--- config.mk ---
export PLATFORM = ihp-sg13g2
export DESIGN_NAME = clock_divider_multi
export DESIGN_NICKNAME = d
export VERILOG_FILES = /design/src/rtl/clock_divider_multi.sv
export SDC_FILE = /design/constraint.sdc
export NUM_CORES = 1
export LEC_CHECK = 0
export BUFFER_PORTS_ARGS = -buffer_cell sg13g2_buf_2
export CORE_MARGIN = 17
export CORE_UTILIZATION = 45
export CTS_CLUSTER_SIZE = 7
export DETAILED_ROUTE_END_ITERATION = 8
export SYNTH_ARGS = -nofsm -noshare
export SYNTH_HDL_FRONTEND = slang
export SYNTH_SLANG_ARGS = --single-unit
--- constraint.sdc ---
create_clock -name clk_50MHz -period 2.62 [get_ports clk_50MHz]
set_input_delay 0.131 -clock clk_50MHz [delete_from_list [all_inputs] [get_ports clk_50MHz]]
set_output_delay 0.131 -clock clk_50MHz [all_outputs]
set_load 0.02 [all_outputs]
--- src/rtl/clock_divider_multi.sv ---
// clock_divider_multi
// Multi-channel divider of the system clock. Each channel produces a 50%-duty
// divided clock, a one-cycle tick on every rising transition of that clock and
// a flag showing that a newly written half-period is waiting to take effect.
// A written half-period is only taken over at the end of a half-period (wrap)
// or on a sync pulse, so a reload can never shorten a phase already under way.
module clock_divider_multi #(
   parameter int CLK_FREQ = 50_000_000,
   parameter int OUT_FREQ = 1,
   parameter int NUM_CH   = 2,
   parameter int CNT_W    = 26,
   parameter int CH_W     = 1
) (
   input  logic              clk_50MHz,
   input  logic              set,
   input  logic [NUM_CH-1:0] en,
   input  logic              sync,
   input  logic              load,
   input  logic [CH_W-1:0]   load_ch,
   input  logic [CNT_W-1:0]  div_val,
   output logic [NUM_CH-1:0] clk_out,
   output logic [NUM_CH-1:0] tick,
   output logic [NUM_CH-1:0] upd_pend
);

   // Half-period (in cycles minus one) that gives OUT_FREQ after reset.
   localparam logic [CNT_W-1:0] HP_DEFAULT = CNT_W'(CLK_FREQ / (2 * OUT_FREQ) - 1);

   // Per-channel state: running counter, the half-period in use and the
   // half-period written by software but not yet taken over.
   logic [CNT_W-1:0] cnt     [NUM_CH];
   logic [CNT_W-1:0] hp_act  [NUM_CH];
   logic [CNT_W-1:0] hp_pend [NUM_CH];

   // One-hot channel select for the load strobe. load is a plain write
   // strobe with no back-pressure: it is accepted on every edge it is high,
   // and a channel number with no matching channel selects nothing.
   logic [NUM_CH-1:0] load_sel;

   // Decode load_ch into a per-channel write enable.
   always_comb begin
      load_sel = '0;
      for (int i = 0; i < NUM_CH; i++) begin
         if (load && (int'(load_ch) == i)) begin
            load_sel[i] = 1'b1;
         end
      end
   end

   // Channel counters, outputs and half-period registers; priority set > sync > count.
   always_ff @(posedge clk_50MHz) begin
      if (set) begin
         for (int i = 0; i < NUM_CH; i++) begin
            cnt[i]      <= '0;
            hp_act[i]   <= HP_DEFAULT;
            hp_pend[i]  <= HP_DEFAULT;
            clk_out[i]  <= 1'b0;
            tick[i]     <= 1'b0;
            upd_pend[i] <= 1'b0;
         end
      end else begin
         for (int i = 0; i < NUM_CH; i++) begin
            tick[i] <= 1'b0;
            if (sync) begin
               // Phase-align every channel, enabled or not, and take over the
               // pending half-period as it stood before this edge.
               cnt[i]      <= '0;
               clk_out[i]  <= 1'b0;
               hp_act[i]   <= hp_pend[i];
               upd_pend[i] <= 1'b0;
            end else if (en[i]) begin
               if (cnt[i] == hp_act[i]) begin
                  // End of a half-period: toggle and pick up the pending value.
                  cnt[i]      <= '0;
                  clk_out[i]  <= ~clk_out[i];
                  tick[i]     <= ~clk_out[i];
                  hp_act[i]   <= hp_pend[i];
                  upd_pend[i] <= 1'b0;
               end else begin
                  cnt[i] <= cnt[i] + 1'b1;
               end
            end
            // A write on the same edge as a wrap or sync lands after them, so
            // the new value stays pending until the next wrap or sync.
            if (load_sel[i]) begin
               hp_pend[i]  <= div_val;
               upd_pend[i] <= 1'b1;
            end
         end
      end
   end

endmodule
# [After elaboration in Yosys (flattened, before gate mapping)]
# Memories as Yosys holds them, arrays and structs flattened.
# Index checks and enable logic that the tools add are counted.
[word_totals] ff_bits=6 ramBits=156 inputBits=33 elab_cells=98 n_memories=3
[classes] addsub=2 eq_ne=2 n_mux=53 bitwise_logic=19 n_reduce_logical=13
[memory_table] name="cnt" words=2 word_bits=26 read_ports=2 rd_clocked_by_memory_dff=0 wr=2 line_no="31" rtl="logic [CNT_W-1:0] cnt [NUM_CH];"
[memory_table] name="hp_act" words=2 word_bits=26 read_ports=2 rd_clocked_by_memory_dff=0 wr=2 line_no="32" rtl="logic [CNT_W-1:0] hp_act [NUM_CH];"
[memory_table] name="hp_pend" words=2 word_bits=26 read_ports=2 rd_clocked_by_memory_dff=0 wr=2 line_no="33" rtl="logic [CNT_W-1:0] hp_pend [NUM_CH];"
[ops] operator="two-way mux 26 bit" count=12
[ops] operator="adder 26 x 1 -> 26 bit (second input constant)" count=2
[ops] operator="equality test 26 bit" count=2
[ops] operator="two-way mux 1 bit" count=41
[ops] operator="OR 1 bit" count=12
[ops] operator="nonzero test 3 bit" count=4
[ops] operator="AND reduction 2 bit" count=4
[ops] operator="OR reduction 4 bit" count=2
[ops] operator="NOT 1 bit" count=7
[ops] operator="logical AND 1 bit" count=2
[ops] operator="OR reduction 2 bit" count=1

# [Depth between registers and ports, before layout]
# Gate-level depths: netlist of the first run.
[logic_depth] depth_word=8 mapped_depth=11 depth_no_buf=6

# [Worst setup path after synthesis of the first run]
# Ideal clock, no wire load.
[synth_timing] kind="register -> register" from="memory cnt[1][19]" to="memory hp_act[1][15]" setup_ps=117 arrival_ps=1412 path_slack_ps=1091 path_stages_with_launch=9 path_buffers=2 period_less_slack_ps=1529 path_cell_list="dfrbpq_1 -> buf_16 -> xnor2_1 -> nand4_1 -> nor4_2 -> nand3_1 -> a21oi_2 -> buf_8 -> a21o_1"
[synth_rtl] element="start: declaration" line_no="31"
[synth_rtl] element="end: declaration" line_no="32"

==> results of run 1 <==
[cells in the final DEF (no fill, tap or decap), drive strengths merged, types with 22 or more instances in the layout]
cell type / n
a22oi: 89
xnor2: 42
a21oi: 31
nand2: 53
dlygate4sd3: 27
o21ai: 43
tiehi: 162
nand3: 39
inv: 141
dfrbpq: 162
buf: 137
and2: 30
a21o: 22
nand4: 34
[cell families (layout without fill, tap and decap cells)]
kind of cell           after synthesis  count (layout)  synth area share, %
XOR/XNOR                            57              57                 5.76
AND/OR/NAND/NOR                    228             228                 15.1
flip-flops                         162             162                 55.2
AO/OA/AOI/OAI                      191             191                 14.0
multiplexers                         2               2                0.253
other                                1             162               0.0505
buffers and inverters              203             305                 9.56
[per-layer routing]
metal	global-route usage [%]	vias up	part of all wire, %	wire length, um
Metal1	-	3364	-	-
Metal2	18.0	2745	50	12700
Metal3	13.6	64	49	12300
Metal4	0	2	1.4	351
Metal5	0	-	0.024	6
[layout make-up]
type	instances	area, um^2	share of cell area, %
flip-flops and latches	162	7940	45.1
clock buffers	49	1500	8.55
tie cells	162	1180	6.68
repair buffers	115	1160	6.57
multi-input cells	478	5050	28.7
clock inverters	2	10.9	0.0619
inverters	139	757	4.30
[path summary, 6_finish.rpt]
path | depth (start not counted) | start | slack, ps | end
worst min register to register | 2 | hp_act[0][18] | 290 | hp_act[0][18]
worst max register to register | 8 | cnt[1][16] | 650 | hp_act[1][25]
worst min-delay path | 3 | en[1] | 50 | tick[1]
worst max-delay path | 8 | cnt[1][16] | 650 | hp_act[1][25]
[registers in the layout (all words and copies together) (netlist names)]
name,cells
clk_out,2
tick,2
upd_pend,2
hp_pend,52
hp_act,52
cnt,52
[power by group through the flow]
stage / logic [mW] / clock network (mW) / registers [mW]
after detailed placement: 0.180 / 0 / 3.34
after CTS: 0.205 / 2.66 / 3.31
after floorplan: 0.125 / 0 / 3.33
after global placement: 0.178 / 0 / 3.34
final: 0.208 / 2.63 / 3.31
after global routing: 0.237 / 2.77 / 3.32
[repair_timing]
item / 4_1_cts / 5_1_grt
endpoints found under the hold margin: 52 / 0
hold buffers: 27 / 0
resized for setup: 0 / 0
[worst max-delay path, stage by stage, from the launching register on]
cell	delay, ps
sg13g2_dfrbpq_1	270
sg13g2_xnor2_1	140
sg13g2_nand4_1	160
sg13g2_nor4_2	340
sg13g2_nand3_1	260
sg13g2_a21oi_2	210
sg13g2_buf_4	170
sg13g2_buf_1	170
sg13g2_a21o_1	150
==> impl_results.rst, run 1 <==
.. list-table::
   :header-rows: 1

   * - Metric
     - Value
   * - Static Leak
     - ~940 nW
   * - Final Skew
     - around 6 ps
   * - Data required time of the critical path
     - ~2900 ps
   * - Number of instances in the synthesized netlist
     - roughly 840
   * - Post-route standard cell area excluding fillers
     - about 18,000 um^2
   * - Worst path arrival time
     - 2220 ps
   * - Core area
     - roughly 31,000 um^2
   * - Most frequently used flop master after synthesis
     - sg13g2_dfrbpq_1
   * - Cell Rows
     - 46
   * - Pin count of the biggest net entering global routing
     - 17
   * - Post-Synthesis Cell Area
     - 14,400 um^2
   * - Final-stage net count
     - about 1,100
   * - Count of input and output buffers
     - 38
   * - Fmax
     - a little over 500 MHz
   * - DRT iter0 DRCs
     - ~270
   * - Transition time of the tightest slew-check pin
     - roughly 390 ps
   * - Part of the power in the clock network
     - a little over two fifths
   * - Buffer type at the clock tree root
     - sg13g2_buf_8
   * - First-pass DRT Iterations
     - 4
   * - Most frequent cell after synthesis
     - sg13g2_dfrbpq_1
   * - Die ar.
     - approximately 45,000 um^2
   * - Internal power of the cells
     - about 5.2 mW
   * - Layout Cells excl Fill
     - 1,107
   * - Total number of yosys warnings
     - 1
   * - Number of antenna violations at the first check in global routing
     - 0
   * - Fin util
     - a little under three fifths
   * - Worst Setup Path Type
     - flop to flop
   * - Sequential cell fraction of total power
     - 53.9%
   * - Worst-Skew Late Latency
     - 370 ps
   * - Endpoints failing hold
     - 0
   * - Violated checks
     - fanout limit
   * - Total I/O pin count
     - 39
   * - Die extent in y
     - between 200 and 250 um
   * - Power density over cell area
     - between 300 and 400 nW/um^2
   * - Post-synthesis cell type count
     - 31
   * - Grt total ovfl
     - 0
   * - Net Sw Power
     - around 0.97 mW
   * - Top-area cell type share of the netlist area
     - a little under three fifths
   * - Starting Density
     - 46.4%
   * - Antenna-violating nets left
     - 0
   * - Worst setup slack after layout
     - about 650 ps
   * - Final wirelength
     - around 25 mm
   * - Cell types occupying the most area after synthesis
     - sg13g2_dfrbpq_1 55%, sg13g2_a22oi_1 6.7%, sg13g2_inv_1 5.3%
   * - Post-synthesis average cell area
     - 17.0 um^2
   * - Well-Tap Cells
     - 0
   * - Post-route fraction of the period consumed by the critical path
     - around three quarters
   * - Final period demand of the worst path
     - about 2000 ps
   * - Final total power
     - between 6 and 7 mW
   * - Share of total power consumed by net switching
     - between 15 and 20%
   * - Final Slew Violations
     - 0
   * - Longest Clk Path Bufs
     - 3
   * - Num CTS Buffers
     - slightly below 50
   * - Number of clock sinks seen by CTS
     - about 160
   * - Level count of the clock H-tree
     - 5
   * - Largest fanout on the critical path
     - 8
   * - Maximum capacitance violations
     - 0
   * - Category of the worst setup path launch point
     - flop
   * - Wire per inst
     - approximately 23 um
   * - Number of global-route vias before repair
     - 6,601
   * - First-pass GRT wire length
     - between 40 and 50 mm
   * - Synth area leader
     - sg13g2_dfrbpq_1
   * - Share of synthesized area occupied by flip-flops and latches
     - a little under three fifths
   * - Most frequent cells after synthesis
     - 162 x sg13g2_dfrbpq_1, 139 x sg13g2_inv_1, 89 x sg13g2_a22oi_1
   * - Detailed-placement wirelength estimate
     - around 19 mm
   * - Status
     - complete, but fails checks
   * - Total Neg Setup Slack
     - 0 ps
   * - Critical Path End Type
     - flop
   * - Setup-violating endpoint count in the final report
     - 0
   * - Worst hold margin
     - between 40 and 50 ps
   * - Unrepaired setup endpoints after global routing
     - false
   * - Worst IR drop on VDD
     - approximately 4900 uV
   * - Total via count after detailed routing
     - about 6,200
   * - Max-fanout violation count
     - 1
   * - Relative area change from synthesis to final layout
     - 22.4%
   * - Post-placement worst setup slack
     - 678 ps
   * - Width of the die
     - 213 um
   * - Cell count after placement
     - 1,029
   * - Share of layout cells above drive strength 1
     - between 8 and 9%
   * - Total track usage
     - 7.79%
   * - Weighted congestion reported at the end of routability-driven placement
     - roughly 0.51
   * - Clock tree from TritonCTS
     - done
   * - Worst min-delay path class
     - primary input to flop
   * - DRC violation count after routing
     - 0
   * - Clock slew at reported path FFs
     - roughly 20 ps
   * - Flops & latches, synth
     - roughly 160
   * - Worst relative slew slack
     - between 80% and 90%
   * - Total cell area at the placement stage
     - approximately 16,000 um^2
   * - Number of antenna repair diodes
     - 0
   * - Mean number of vias per cell
     - around 5.6
   * - Part of the power in combinational logic
     - 3.4%
   * - FILL cells
     - ~1,700
   * - Post-CTS repair timing setup buffer count
     - 0
(Power assumes the default switching activity.)
==> run 2, diff against run 1 <==
ABC_AREA = 1   (was default)
PLACE_DENSITY = 0.66   (was default)
clock period = 1.68 ns   (was 2.62 ns; I/O delays follow)
==> impl_results.rst, run 2 <==
.. list-table::
   :header-rows: 1

   * - Metric
     - Value
   * - Launching instance or port of the critical path
     - cnt[0][10]
   * - Max-fanout violation count
     - 1
   * - Share of synthesized area occupied by flip-flops and latches
     - 57.2%
   * - Synth area leader
     - sg13g2_dfrbpq_1
   * - Grt total ovfl
     - 0
   * - FF-to-FF setup slack
     - -40 ps
   * - Detailed-placement wirelength estimate
     - approximately 20 mm
   * - Instance count along the most critical hold path
     - 4
   * - Static Leak
     - 815 nW
   * - Worst path arrival time
     - approximately 2000 ps
   * - DRC violation count after routing
     - 0
   * - Share of layout cells above drive strength 1
     - between 10% and 20%
   * - Final-stage net count
     - roughly 1,300
   * - Number of antenna violations at the first check in global routing
     - 0
   * - Worst Setup Path Type
     - flop to flop
   * - Weighted congestion reported at the end of routability-driven placement
     - approximately 0.48
   * - Longest Clk Path Bufs
     - 3
   * - Pin count of the biggest net entering global routing
     - 17
   * - Die ar.
     - roughly 44,000 um^2
   * - Worst relative slew slack
     - a little under nine tenths
   * - Cell Rows
     - 45
   * - Worst setup slack after layout
     - -44.7 ps
   * - Most frequently used flop master after synthesis
     - sg13g2_dfrbpq_1
   * - Flops & latches, synth
     - about 160
   * - Total via count after detailed routing
     - between 6,000 and 7,000
   * - Width of the die
     - about 210 um
   * - Count of input and output buffers
     - 38
   * - Post-synthesis average cell area
     - ~16 um^2
   * - Relative area change from synthesis to final layout
     - 34.1%
   * - Most frequent cell after synthesis
     - sg13g2_inv_1
   * - Endpoints failing hold
     - 0
   * - Status
     - complete, but fails checks
   * - Clock slew at reported path FFs
     - about 30 ps
   * - Total number of yosys warnings
     - 1
   * - Number of instances in the synthesized netlist
     - ~860
   * - Detail Route Metal4 WL
     - 608 um
   * - Level count of the clock H-tree
     - 5
   * - Unrepaired setup endpoints after global routing
     - true
   * - Power density over cell area
     - roughly 520 nW/um^2
   * - Well-Tap Cells
     - 0
   * - Final period demand of the worst path
     - 1720 ps
   * - Buffer type at the clock tree root
     - sg13g2_buf_8
   * - DRT iter0 DRCs
     - roughly 370
   * - Most frequent cells after synthesis
     - 181 x sg13g2_inv_1, 162 x sg13g2_dfrbpq_1, 97 x sg13g2_nand2_1, 97 x sg13g2_o21ai_1, 70 x sg13g2_a22oi_1
   * - Mean number of vias per cell
     - about 5.2
   * - Routed length on Metal2
     - approximately 16 mm
   * - Leading cell type in the layout, fill and taps excluded
     - sg13g2_inv_1
   * - Top-area cell type share of the netlist area
     - 57.2%
   * - Transition time of the tightest slew-check pin
     - about 370 ps
   * - Critical Path End Type
     - flop
   * - Largest fanout on the critical path
     - 3
   * - Capture point of the worst reg-to-reg path
     - hp_act[1][10]
   * - Total cell area at the placement stage
     - ~16,000 um^2
   * - Cell count of the worst reg-to-reg path
     - 12
   * - Final wirelength
     - 27.1 mm
   * - Fin util
     - 62.4%
   * - Maximum capacitance violations
     - 0
   * - Cell types occupying the most area after synthesis
     - sg13g2_dfrbpq_1 57%, sg13g2_inv_1 7.1%, sg13g2_o21ai_1 6.3%
   * - Commonest cells after routing, fill and taps aside
     - 177 x sg13g2_inv_1, 162 x sg13g2_tiehi, 149 x sg13g2_dfrbpq_1
   * - Total I/O pin count
     - 39
   * - Core area
     - a little under 30,000 um^2
   * - Total track usage
     - a little over 8%
   * - Setup-violating endpoint count in the final report
     - 12
   * - Biggest registers after layout
     - cnt (52), hp_act (52), hp_pend (52)
   * - Violated checks
     - fanout limit, setup timing
   * - Clock tree from TritonCTS
     - done
   * - Endpoint of the most critical setup path
     - hp_act[1][10]
   * - Post-route standard cell area excluding fillers
     - 18,600 um^2
   * - Antenna-violating nets left
     - 0
   * - Worst min-delay path class
     - primary input to flop
   * - Wire per inst
     - about 22 um
   * - Metal3 wire len
     - 10.8 mm
   * - Post-synthesis cell type count
     - 26
   * - FILL cells
     - roughly 1,600
   * - Final Slew Violations
     - 0
   * - Num CTS Buffers
     - 49
   * - Number of antenna repair diodes
     - 0
   * - Post-Synthesis Cell Area
     - roughly 14,000 um^2
   * - Category of the worst setup path launch point
     - flop
   * - Final Skew
     - around 6.3 ps
   * - Worst IR drop on VDD
     - about 6600 uV
   * - First-pass GRT wire length
     - 41.8 mm
   * - Starting Density
     - 46.5%
   * - Highest routed layer
     - Metal4
   * - Post-route fraction of the period consumed by the critical path
     - 103%
   * - Number of clock sinks seen by CTS
     - roughly 160
   * - Fmax
     - slightly below 600 MHz
   * - R2R Path Start
     - cnt[0][10]
   * - Worst-Skew Late Latency
     - about 370 ps
   * - Final total power
     - a little under 10 mW
   * - Number of global-route vias before repair
     - around 6,600
   * - Die extent in y
     - roughly 210 um
   * - Data required time of the critical path
     - between 1500 and 2000 ps
   * - First-pass DRT Iterations
     - 4
[run 2: cell count changes in the layout (fill, tap and decap cells not counted), sizes merged, moves of 23 or more]
cell   before  now
nand4      34   11
o21ai      43   97
and2       30    0
nand2      53  101
nor2       16   41
buf       137  219
inv       141  186
[run 2: cell families after synthesis]
logic type | count (synthesis) | synth area share, %
AO/OA/AOI/OAI | 199 | 14.4
XOR/XNOR | 40 | 4.19
buffers and inverters | 218 | 9.11
flip-flops | 162 | 57.2
other | 1 | 0.0523
AND/OR/NAND/NOR | 244 | 15.0
[run 2: cell type report]
class                           instances  area, um^2  area share [%]
Timing Repair Buffer                  200        2120            11.4
Multi-Input combinational cell        483        4790            25.8
Tie cell                              162        1180            6.32
Clock buffer                           50        1510            8.13
Clock inverter                          2        10.9          0.0586
Sequential cell                       162        7960            42.8
Inverter                              184        1030            5.51
[run 2: worst min path at each step]
stage | start | to | slack, ps
2_1_floorplan | set | upd_pend[1] | 140
3_3_place_gp | set | upd_pend[1] | 240
6_report | load | hp_pend[0][45] | 20
3_5_place_dp | set | upd_pend[1] | 240
5_1_grt | load | hp_pend[0][45] | 10
4_1_cts | load | hp_pend[0][15] | 7
[run 2: what timing repair did]
item                       4_1_cts  5_1_grt
setup endpoints to repair       73       89
pin swaps                        8       24
hold buffers                    31        0
hold endpoints to repair        52        0
setup buffers                    6       28
gates resized for setup         19       50
[run 2: routing by layer]
metal   up-vias  track usage, %
Metal1     3544               -
Metal2     2830            21.7
Metal3      115            12.0
Metal4        0          0.0602
Metal5        -               0
[run 2: report_power, final]
group          internal [mW]  switching (mW)
Sequential              5.17          0.0358
Combinational          0.176           0.243
Clock                   2.83            1.29
Total                   8.18            1.56
[run 2: worst max-delay path, cell delays in order (launching register included)]
cell	delay, ps
sg13g2_dfrbpq_2	190
sg13g2_xnor2_1	100
sg13g2_nand2_1	80
sg13g2_nor4_2	150
sg13g2_nand4_1	190
sg13g2_nor3_2	130
sg13g2_nand2_2	90
sg13g2_o21ai_1	150
sg13g2_nand2_2	140
sg13g2_nand2_2	100
sg13g2_buf_2	100
sg13g2_nand3_1	100
sg13g2_o21ai_1	70
[run 2: stage by stage]
stage               setup WS [ps]  hold slack [ps]  TNS (ps)  std cells
global route                 -164             13.7     -4120       1243
CTS                         -11.5             6.71     -34.6       1217
floorplan                   -77.1              137      -132       1025
detailed placement           -196              237     -7460       1128
global placement             -123              236     -4450       1128
finish                      -44.7             19.7      -101       1243
